==> config.mk <==
export PLATFORM = ihp-sg13g2
export DESIGN_NAME = input_conditioner
export DESIGN_NICKNAME = d
export VERILOG_FILES = /design/src/rtl/input_conditioner_pkg.sv /design/src/rtl/debounce_channel.sv /design/src/rtl/input_conditioner.sv
export SDC_FILE = /design/constraint.sdc
export NUM_CORES = 1
export LEC_CHECK = 0
export BUFFER_PORTS_ARGS = -buffer_cell sg13g2_buf_2
export CORE_ASPECT_RATIO = 0.8
export CORE_MARGIN = 20
export CORE_UTILIZATION = 50
export CTS_BUF_LIST = sg13g2_buf_4 sg13g2_buf_8
export CTS_CLUSTER_SIZE = 7
export DETAILED_ROUTE_END_ITERATION = 12
export PLACE_DENSITY_LB_ADDON = 0.25
export SLEW_MARGIN = 25
export SYNTH_ARGS = -nofsm -noshare
export SYNTH_HDL_FRONTEND = slang
export SYNTH_SLANG_ARGS = --single-unit
==> constraint.sdc <==
create_clock -name fpga_CLK -period 2.5 [get_ports fpga_CLK]
set_input_delay 0.25 -clock fpga_CLK [delete_from_list [all_inputs] [get_ports fpga_CLK]]
set_output_delay 0.25 -clock fpga_CLK [all_outputs]
set_load 0.01 [all_outputs]
==> src/rtl/input_conditioner_pkg.sv <==
// rtl/input_conditioner_pkg.sv - shared types and defaults for the input conditioner
package input_conditioner_pkg;

    typedef enum logic [1:0] {LOW, RISING, HIGH, FALLING} deb_state_t;

    localparam int DEFAULT_N_IN          = 2;
    localparam int DEFAULT_STABLE_CYCLES = 500_000;

    // Stability counter width; clamped to 1 so a bad parameter still elaborates far enough to hit the check
    function automatic int cnt_width(input int stable_cycles);
        return (stable_cycles < 2) ? 1 : $clog2(stable_cycles);
    endfunction

endpackage

==> src/rtl/debounce_channel.sv <==
// rtl/debounce_channel.sv - one synchronised, debounced input channel with edge pulses and toggle
module debounce_channel
    import input_conditioner_pkg::*;
#(
    parameter int STABLE_CYCLES = DEFAULT_STABLE_CYCLES
) (
    input  logic i_clk,
    input  logic i_resetn,
    input  logic i_raw,
    output logic o_level,
    output logic o_rise,
    output logic o_fall,
    output logic o_toggle
);

    localparam int                CNT_W    = cnt_width(STABLE_CYCLES);
    localparam logic [CNT_W-1:0]  CNT_LAST = CNT_W'(STABLE_CYCLES - 1);
    localparam logic [CNT_W-1:0]  CNT_ONE  = CNT_W'(1);

    logic             r_s1;
    logic             r_s2;
    deb_state_t       r_state;
    logic [CNT_W-1:0] r_cnt;
    logic             r_level;
    logic             r_rise;
    logic             r_fall;
    logic             r_toggle;

    // Two-flop synchroniser; the FSM only ever looks at r_s2
    always_ff @(posedge i_clk) begin
        if (!i_resetn) begin
            r_s1 <= 1'b0;
            r_s2 <= 1'b0;
        end else begin
            r_s1 <= i_raw;
            r_s2 <= r_s1;
        end
    end

    // Debounce FSM: a candidate level must persist for STABLE_CYCLES samples; any reversal restarts from scratch
    always_ff @(posedge i_clk) begin
        if (!i_resetn) begin
            r_state  <= LOW;
            r_cnt    <= '0;
            r_level  <= 1'b0;
            r_rise   <= 1'b0;
            r_fall   <= 1'b0;
            r_toggle <= 1'b0;
        end else begin
            // Edge pulses last one cycle unless re-armed below
            r_rise <= 1'b0;
            r_fall <= 1'b0;
            case (r_state)
                LOW: begin
                    if (r_s2) begin
                        r_state <= RISING;
                        r_cnt   <= '0;
                    end
                end
                RISING: begin
                    if (!r_s2) begin
                        r_state <= LOW;
                    end else if (r_cnt == CNT_LAST) begin
                        r_state  <= HIGH;
                        r_level  <= 1'b1;
                        r_rise   <= 1'b1;
                        r_toggle <= ~r_toggle;
                    end else begin
                        r_cnt <= r_cnt + CNT_ONE;
                    end
                end
                HIGH: begin
                    if (!r_s2) begin
                        r_state <= FALLING;
                        r_cnt   <= '0;
                    end
                end
                FALLING: begin
                    if (r_s2) begin
                        r_state <= HIGH;
                    end else if (r_cnt == CNT_LAST) begin
                        r_state <= LOW;
                        r_level <= 1'b0;
                        r_fall  <= 1'b1;
                    end else begin
                        r_cnt <= r_cnt + CNT_ONE;
                    end
                end
                default: begin
                    r_state <= LOW;
                    r_cnt   <= '0;
                end
            endcase
        end
    end

    assign o_level  = r_level;
    assign o_rise   = r_rise;
    assign o_fall   = r_fall;
    assign o_toggle = r_toggle;

endmodule

==> src/rtl/input_conditioner.sv <==
// rtl/input_conditioner.sv - N_IN independent debounced board input channels
module input_conditioner
    import input_conditioner_pkg::*;
#(
    parameter int N_IN          = DEFAULT_N_IN,
    parameter int STABLE_CYCLES = DEFAULT_STABLE_CYCLES
) (
    input  logic            fpga_CLK,
    input  logic            fpga_NRST,
    input  logic [N_IN-1:0] in_raw,
    output logic [N_IN-1:0] out_level,
    output logic [N_IN-1:0] out_rise,
    output logic [N_IN-1:0] out_fall,
    output logic [N_IN-1:0] out_toggle
);

    // Reject configurations where a single sample would count as stable
    if (STABLE_CYCLES < 2) begin : g_bad_stable_cycles
        $error("input_conditioner: STABLE_CYCLES must be at least 2");
    end
    if (N_IN < 1) begin : g_bad_n_in
        $error("input_conditioner: N_IN must be at least 1");
    end

    logic [N_IN-1:0] w_level;
    logic [N_IN-1:0] w_rise;
    logic [N_IN-1:0] w_fall;
    logic [N_IN-1:0] w_toggle;

    // One fully independent debouncer per pin
    for (genvar g = 0; g < N_IN; g++) begin : g_chan
        debounce_channel #(
            .STABLE_CYCLES(STABLE_CYCLES)
        ) u_chan (
            .i_clk    (fpga_CLK),
            .i_resetn (fpga_NRST),
            .i_raw    (in_raw[g]),
            .o_level  (w_level[g]),
            .o_rise   (w_rise[g]),
            .o_fall   (w_fall[g]),
            .o_toggle (w_toggle[g])
        );
    end

    assign out_level  = w_level;
    assign out_rise   = w_rise;
    assign out_fall   = w_fall;
    assign out_toggle = w_toggle;

endmodule

==> ihp-sg13g2_excerpts/config.mk <==
# From ihp-sg13g2/config.mk (excerpt)
# A value set with ?= is a default, which the design's own settings replace.
export DONT_USE_CELLS += \
sg13g2_lgcp_1 \
sg13g2_sighold \
sg13g2_slgcp_1 \
sg13g2_dfrbp_2
export MIN_ROUTING_LAYER    ?= Metal2
export MAX_ROUTING_LAYER    ?= Metal5
==> ihp-sg13g2_excerpts/tech.lef <==
# From ihp-sg13g2/lef/sg13g2_tech.lef (excerpt)
LAYER Metal1
  TYPE ROUTING ;
  DIRECTION HORIZONTAL ;
  PITCH 0.42 ;
  WIDTH 0.16 ;
END Metal1
LAYER Metal2
  TYPE ROUTING ;
  DIRECTION VERTICAL ;
  PITCH 0.48 ;
  WIDTH 0.20 ;
END Metal2
LAYER Metal3
  TYPE ROUTING ;
  DIRECTION HORIZONTAL ;
  PITCH 0.42 ;
  WIDTH 0.20 ;
END Metal3
LAYER Metal4
  TYPE ROUTING ;
  DIRECTION VERTICAL ;
  PITCH 0.48 ;
  WIDTH 0.20 ;
END Metal4
LAYER Metal5
  TYPE ROUTING ;
  DIRECTION HORIZONTAL ;
  PITCH 0.42 ;
  WIDTH 0.20 ;
END Metal5
# From ihp-sg13g2/lef/sg13g2_stdcell.lef (excerpt)
SITE CoreSite
  CLASS CORE ;
  SIZE 0.48 BY 3.78 ;
END CoreSite
==> ihp-sg13g2_excerpts/setRC.tcl <==
# From ihp-sg13g2/setRC.tcl (excerpt)
# kohm/um and pF/um, for estimates until the routed wires are extracted.
set_layer_rc -layer Metal2 -resistance 2.53519E-03 -capacitance 1.69121E-04
set_layer_rc -layer Metal3 -resistance 1.54329E-03 -capacitance 1.82832E-04
set_layer_rc -layer Metal4 -resistance 6.31424E-04 -capacitance 1.66454E-04
set_layer_rc -layer Metal5 -resistance 6.84051E-04 -capacitance 8.57431E-05
set_wire_rc -signal -resistance 2.07259E-03 -capacitance 1.73072E-04
set_wire_rc -clock -resistance 2.48603E-03 -capacitance 1.44812E-04
==> ihp-sg13g2_excerpts/cells.lib <==
/* Parts of the Liberty data used for synthesis and timing (excerpt, values as in the source). It
   holds, for a selection of cell families, the type with the most total area after synthesis. Some
   cells of the worst setup path after synthesis are included. Some of that path's arcs have their
   delay table, with only the index points near the path's slews and loads. Where several tables fit
   an arc's edges, the slowest sets its delay; tables that set no delay on this path are left out.
   Further tables are examples, with their first few index points only. Everything else is left out.
   */
/* ihp-sg13g2/lib/sg13g2_stdcell_typ_1p20V_25C.lib */
library (sg13g2_stdcell_typ_1p20V_25C) {
  delay_model : table_lookup;
  capacitive_load_unit (1,pf);
  leakage_power_unit : "1pW";
  time_unit : "1ns";
  voltage_unit : "1V";
  nom_temperature : 25;
  nom_voltage : 1.2;
  operating_conditions (sg13g2_stdcell_typ_1p20V_25C) {
    process : 1;
    temperature : 25;
    voltage : 1.2;
  }
  lu_table_template (TIMING_DELAY_7x7ds1) {
    variable_1 : input_net_transition;
    variable_2 : total_output_net_capacitance;
  }
  power_lut_template (passive_POWER_7x1ds1) {
    variable_1 : input_transition_time;
  }
  cell (sg13g2_buf_4) {
    area : 14.5152;
    pin (X) {
      direction : "output";
      function : "A";
      timing () {
        related_pin : "A";
        timing_sense : positive_unate;
        timing_type : combinational;
        cell_fall (TIMING_DELAY_7x7ds1) {
          index_1 ("0.0186, 0.0966");
          index_2 ("0.001, 0.0936");
          values ( \
            "0.0624446, 0.126646", \
            "0.0998451, 0.165055" \
          );
        }
      }
    }
    pin (A) {
      direction : "input";
      capacitance : 0.00370215;
      rise_capacitance : 0.0038592;
      fall_capacitance : 0.00354511;
    }
  }
  cell (sg13g2_dfrbpq_1) {
    area : 48.9888;
    cell_leakage_power : 510.516;
    pin (Q) {
      direction : "output";
      function : "IQ";
      timing () {
        related_pin : "CLK";
        timing_sense : non_unate;
        timing_type : rising_edge;
        cell_rise (TIMING_DELAY_7x7ds1) {
          index_1 ("0.0186, 0.0966, 0.174");
          index_2 ("0.001, 0.0234");
          values ( \
            "0.156312, 0.221556", \
            "0.193883, 0.259702", \
            "0.219552, 0.28525" \
          );
        }
      }
    }
    pin (CLK) {
      direction : "input";
      capacitance : 0.00276968;
      rise_capacitance : 0.00296935;
      fall_capacitance : 0.00253673;
      internal_power () {
        rise_power (passive_POWER_7x1ds1) {
          index_1 ("0.0186, 0.0966, 0.174");
          values ( \
            "0.0110468, 0.0106605, 0.0106869" \
          );
        }
      }
    }
    pin (D) {
      direction : "input";
      capacitance : 0.00141962;
      rise_capacitance : 0.00140953;
      fall_capacitance : 0.00142972;
    }
    pin (RESET_B) {
      direction : "input";
      capacitance : 0.00508666;
      rise_capacitance : 0.00509659;
      fall_capacitance : 0.00507838;
    }
    ff (IQ,IQN) {
      clear : "RESET_B'";
      clocked_on : "CLK";
      next_state : "D";
    }
  }
  cell (sg13g2_mux2_1) {
    area : 18.144;
    cell_leakage_power : 246.339;
    pin (X) {
      direction : "output";
      function : "(!S*A0)+(S*A1)";
    }
    pin (A0) {
      direction : "input";
      capacitance : 0.00278055;
      rise_capacitance : 0.00282301;
      fall_capacitance : 0.00273808;
    }
    pin (A1) {
      direction : "input";
      capacitance : 0.00288461;
      rise_capacitance : 0.0029269;
      fall_capacitance : 0.00284232;
    }
    pin (S) {
      direction : "input";
      capacitance : 0.00505031;
      rise_capacitance : 0.00509659;
      fall_capacitance : 0.00500403;
    }
  }
  cell (sg13g2_nand3_1) {
    area : 9.072;
    pin (Y) {
      direction : "output";
      function : "!(A*B*C)";
      timing () {
        related_pin : "C";
        timing_sense : negative_unate;
        timing_type : combinational;
        cell_fall (TIMING_DELAY_7x7ds1) {
          index_1 ("0.174, 0.3294, 0.6408");
          index_2 ("0.001, 0.0234");
          values ( \
            "0.099889, 0.250183", \
            "0.123249, 0.295429", \
            "0.153729, 0.37037" \
          );
        }
      }
    }
    pin (A) {
      direction : "input";
      capacitance : 0.00287977;
      rise_capacitance : 0.00291574;
      fall_capacitance : 0.0028438;
    }
    pin (B) {
      direction : "input";
      capacitance : 0.00300949;
      rise_capacitance : 0.00311491;
      fall_capacitance : 0.00290407;
    }
    pin (C) {
      direction : "input";
      capacitance : 0.00297917;
      rise_capacitance : 0.00310025;
      fall_capacitance : 0.00285809;
    }
  }
  cell (sg13g2_nor2_1) {
    area : 7.2576;
    cell_leakage_power : 82.9235;
    pin (Y) {
      direction : "output";
      function : "!(A+B)";
    }
    pin (A) {
      direction : "input";
      capacitance : 0.00304068;
      rise_capacitance : 0.00301218;
      fall_capacitance : 0.00306918;
    }
    pin (B) {
      direction : "input";
      capacitance : 0.00291906;
      rise_capacitance : 0.00299277;
      fall_capacitance : 0.00284534;
    }
  }
  cell (sg13g2_nor3_1) {
    area : 9.072;
    pin (Y) {
      direction : "output";
      function : "!(A+B+C)";
      timing () {
        related_pin : "C";
        timing_sense : negative_unate;
        timing_type : combinational;
        cell_rise (TIMING_DELAY_7x7ds1) {
          index_1 ("0.0186, 0.0966");
          index_2 ("0.001, 0.0234");
          values ( \
            "0.05497, 0.255903", \
            "0.079928, 0.28532" \
          );
        }
      }
    }
    pin (A) {
      direction : "input";
      capacitance : 0.00301098;
      rise_capacitance : 0.00297013;
      fall_capacitance : 0.00305182;
    }
    pin (B) {
      direction : "input";
      capacitance : 0.00302226;
      rise_capacitance : 0.00301265;
      fall_capacitance : 0.00303188;
    }
    pin (C) {
      direction : "input";
      capacitance : 0.00289876;
      rise_capacitance : 0.00297618;
      fall_capacitance : 0.00282134;
    }
  }
  cell (sg13g2_xor2_1) {
    area : 14.5152;
    pin (X) {
      direction : "output";
      function : "(A^B)";
      timing () {
        related_pin : "A";
        timing_sense : positive_unate;
        timing_type : combinational;
        when : "!B";
        cell_rise (TIMING_DELAY_7x7ds1) {
          index_1 ("0.0186, 0.0966");
          index_2 ("0.0234, 0.039");
          values ( \
            "0.20564, 0.296091", \
            "0.241829, 0.332504" \
          );
        }
      }
    }
    pin (A) {
      direction : "input";
      capacitance : 0.00574527;
      rise_capacitance : 0.00581365;
      fall_capacitance : 0.00567688;
    }
    pin (B) {
      direction : "input";
      capacitance : 0.00513561;
      rise_capacitance : 0.00521677;
      fall_capacitance : 0.00505445;
    }
  }
}
### Use of the excerpt's cells after synthesis

Instances and area:

| cell | count | area of all instances (µm²) |
|---|---|---|
| dfrbpq_1 | 54 | 2,645.4 |
| mux2_1 | 16 | 290.3 |
| nor2_1 | 40 | 290.3 |
| nand3_1 | 22 | 199.6 |
| nor3_1 | 19 | 172.4 |
| xor2_1 | 7 | 101.6 |
| buf_4 | 1 | 14.5 |
| other types (24) | 189 | 1,854.3 |
| all cells | 348 | 5,568.4 |

### Cell delays on the worst setup path before layout

OpenSTA, ideal clock, no wires.

| launch | value |
|---|---|
| path kind | register -> register |
| clock arrival at the launching flip-flop | 0.0000 ns |

Arcs:

| cell | pins | edge in and out | slew at the input (ns) | output load (pF) | cell delay (ns) |
|---|---|---|---|---|---|
| dfrbpq_1 | CLK -> Q | rise -> rise | 0.0000 | 0.0087 | 0.1698 |
| buf_8 | A -> X | rise -> rise | 0.0467 | 0.0291 | 0.0806 |
| xor2_1 | A -> X | rise -> rise | 0.0291 | 0.0311 | 0.2551 |
| nand3_1 | C -> Y | rise -> fall | 0.2811 | 0.0026 | 0.1276 |
| a21o_1 | B1 -> X | fall -> fall | 0.0702 | 0.0036 | 0.1190 |
| buf_4 | A -> X | fall -> fall | 0.0298 | 0.0270 | 0.0858 |
| nor3_1 | C -> Y | fall -> rise | 0.0356 | 0.0051 | 0.0973 |
| mux2_1 | S -> X | rise -> fall | 0.1110 | 0.0014 | 0.1772 |

| end of the path | value |
|---|---|
| arrival | 1.1123 ns |
| required time | 2.3782 ns |
| slack | 1.2660 ns |

==> summary.md <==
| Metric | Value |
|---|---|
| Sequential cell area | `2650 µm²` |
| Drt drc | `0` |
| Fill count | `577` |
| Setup ws final | `0.984 ns` |
| Hold WS | `0.169 ns` |
| Avg Inst Size Synth | `16.0 µm²` |
| Post-CTS sizing | `0` |
| Post-Syn Area | `5570 µm²` |
| CTS tree | `built` |
| Largest cells by area after synthesis | `dfrbpq_1 (48%), mux2_1 (5.2%), nor2_1 (5.2%)` |
| Vias in the first global route | `2,528` |
| P&R area growth vs syn | `10.0%` |
| Fin crit period | `1.52 ns` |
| WHS Endpoint | `g_chan[0].u_chan.r_s1` |
| RR Endpoint | `g_chan[0].u_chan.r_cnt[7]` |
| DR iter-0 viols | `149` |
| Sequential Power Share | `76.2%` |
| Core area | `10,700 µm²` |
| Die Ht | `134 µm` |
| Leading area contributor after synthesis | `dfrbpq_1` |
| Critical path data arrival time | `1.64 ns` |
| GP Congestion | `0.453` |
| Die width | `158 µm` |
| Metal3 wire length | `4480 µm` |
| Setup TNS | `0 ns` |
| I/O pin cnt | `12` |
| Clk sinks | `54` |
| ANT nets after route | `0` |
| Crit Reg-Reg Startpoint | `g_chan[0].u_chan.r_cnt[1]` |
| Fraction of layout cells with a size suffix above 1 | `6.71%` |
| Pre-CTS WS | `1.05 ns` |
| Area of the multi-input gates | `2610 µm²` |
| Maximum VDD drop | `0.00188 V` |
| Clk Latency, worst-skew pair | `0.24 ns` |
| Post-CTS setup buffer count | `0` |
| Metal4 wire length | `161 µm` |
| Routed wire length | `8740 µm` |
| Tcrit/Tclk final | `60.6%` |
| YS warnings | `1` |
| R2R cell count | `6` |
| Max incr delay on CP | `0.32 ns` |
| Max-fanout violation count | `0` |
| Crit path max fanout | `8` |
| Combinational share of power | `3.1%` |
| Detailed Routing Iterations Pass 1 | `4` |
| Total CTS buffers | `9` |
| Register area share after synthesis | `47.5%` |
| Hold Path Class | `in -> reg` |
| Num rows | `24` |
| Max frequency | `660 MHz` |
| HP Start | `in_raw[0]` |
| Cts hold-fix bufs | `0` |
| Slowest cell on crit path | `nor3_1` |
| H-tree depth | `3` |
| Critical-path cell list | `and4_1 > nand3_1 > nor3_1 > buf_1 > nor4_1 > mux2_1` |
| Clk pwr share | `20.8%` |
| Final Hold Vio Count | `0` |
| Startpoint Class | `register` |
| Pwr Density | `252 nW/µm²` |
| WS Path Type | `reg -> reg` |
| Detailed placement HPWL | `6630 µm` |
| R2r setup slk | `0.98 ns` |
| Netlist cell types | `31` |
| Critical path capture point type | `register` |
| Initial antenna violation count | `0` |
| Clock Tree Buf Depth | `2` |
| Clock root cell | `buf_4` |
| Internal power | `1.32 mW` |
| Number of buffers added on ports | `11` |
| GRT overflow | `0` |
| Skew final | `0.00625 ns` |
| Die area | `21,200 µm²` |
| Final core occ | `57.4%` |
| Hold Path Depth | `2` |
| Switching share of power | `14.5%` |
| RSZ-0062 raised after global routing | `false` |
| Tot GR Track Use | `5.89%` |
| NetSw | `224 µW` |
| Seq cells post-synth | `54` |
| Total of max-cap violations | `0` |
| Slew headroom | `84.1%` |
| Setup Viol. Count Final | `0` |
| Routed via count | `2,472` |
| Most frequent cells in the layout | `dfrbpq_1 (54), tiehi (54), nor2_1 (40)` |
| Initial core utilization | `52.2%` |
| Post-DR vias/cell | `5.93` |
| # diodes | `0` |
| Area share of the largest cell type after synthesis | `47.5%` |
| Largest net degree at the start of global routing | `9` |
| Routed wire per std cell | `21.0 µm` |
| Cells after synthesis | `348` |
| Worst Tran Pin Value | `0.400 ns` |
| WL Metal2 | `4110 µm` |
| Final nets | `421` |
| Clk slew on worst S/H paths | `0.05 ns` |
| Max Slew Vio Count | `0` |
| Top Layer Used | `Metal4` |
| Tap Count | `0` |
| Status | `completed` |
| First-pass GRT wire length | `14,500 µm` |
| Leak | `304 nW` |
| CP Data Required Time | `2.62 ns` |
[cells in the mapped netlist, drive strengths merged]
cell	instances
nor2b	4
nor4	14
dfrbpq	54
xor2	7
or2	3
xnor2	8
nand3b	1
a21o	4
a21oi	18
nand3	22
and3	2
and2	15
nor2	40
nand2	15
o21ai	19
nand2b	2
inv	24
and4	9
nand4	20
mux2	16
or3	5
tiehi	1
nor3	20
or4	4
buf	21
[state kept, by name, summed over array words and instances (netlist names)]
| signal | cells |
|---|---|
| g_chan.u_chan.r_state | 4 |
| g_chan.u_chan.r_s2 | 2 |
| g_chan.u_chan.o_toggle | 2 |
| g_chan.u_chan.r_cnt | 38 |
| g_chan.u_chan.r_s1 | 2 |
| g_chan.u_chan.o_rise | 2 |
| g_chan.u_chan.o_fall | 2 |
| g_chan.u_chan.o_level | 2 |
[per-layer routing]
layer | global-route usage, % | vias to the layer above
Metal5 | 0 | -
Metal4 | 0.0218 | 0
Metal3 | 11.1 | 43
Metal2 | 12.5 | 1089
Metal1 | - | 1340
[worst max-delay path, delay by kind of cell, from the launching register on]
family,cells,cell delay (ns)
buffers and inverters,1,0.23
flip-flops,1,0.23
multiplexers,1,0.15
AND/OR/NAND/NOR,4,0.78
[final cells by class]
class / instances / area share [%]
multi-input combinational: 248 / 42.6
sequential: 54 / 43.2
timing repair buffer: 26 / 3.43
clock buffer: 9 / 2.13
inverter: 24 / 2.13
tie: 54 / 6.40
clock inverter: 2 / 0.178
[power groups by stage]
| stage | Sequential (mW) | Combinational, mW | Clock, mW |
|---|---|---|---|
| floorplan | 1.19 | 0.0342 | 0 |
| global placement | 1.19 | 0.0460 | 0 |
| detailed placement | 1.19 | 0.0461 | 0 |
| CTS | 1.17 | 0.0463 | 0.333 |
| global route | 1.17 | 0.0544 | 0.360 |
| finish | 1.17 | 0.0471 | 0.321 |
[worst max path at each step]
stage                                     start                         end  slack (ns)  cells after the start
floorplan           g_chan[1].u_chan.r_state[1]  g_chan[1].u_chan.r_cnt[10]        1.27                      7
global placement      g_chan[0].u_chan.r_cnt[1]   g_chan[0].u_chan.r_cnt[7]        1.10                      6
detailed placement    g_chan[0].u_chan.r_cnt[5]   g_chan[0].u_chan.r_cnt[7]        1.05                      6
CTS                   g_chan[0].u_chan.r_cnt[5]   g_chan[0].u_chan.r_cnt[3]        1.03                      6
global route          g_chan[0].u_chan.r_cnt[5]   g_chan[0].u_chan.r_cnt[7]        0.86                      6
finish                g_chan[0].u_chan.r_cnt[1]   g_chan[0].u_chan.r_cnt[7]        0.98                      6
[stage by stage]
step	power (mW)	std cells	instance area (µm²)
3_5_place_dp	1.24	406	5990
3_3_place_gp	1.24	406	5990
4_1_cts	1.55	417	6130
2_1_floorplan	1.22	401	5950
5_1_grt	1.59	417	6130
6_report	1.54	417	6130
[logic make-up after synthesis]
logic type      Yosys count  synth area share, %
other cells               1                0.130
compound gates           41                 6.94
flops                    54                 47.5
simple gates            176                 30.8
buf+inv                  45                 5.54
mux                      16                 5.21
xor+xnor                 15                 3.91
Power figures use the tool's default switching activity.
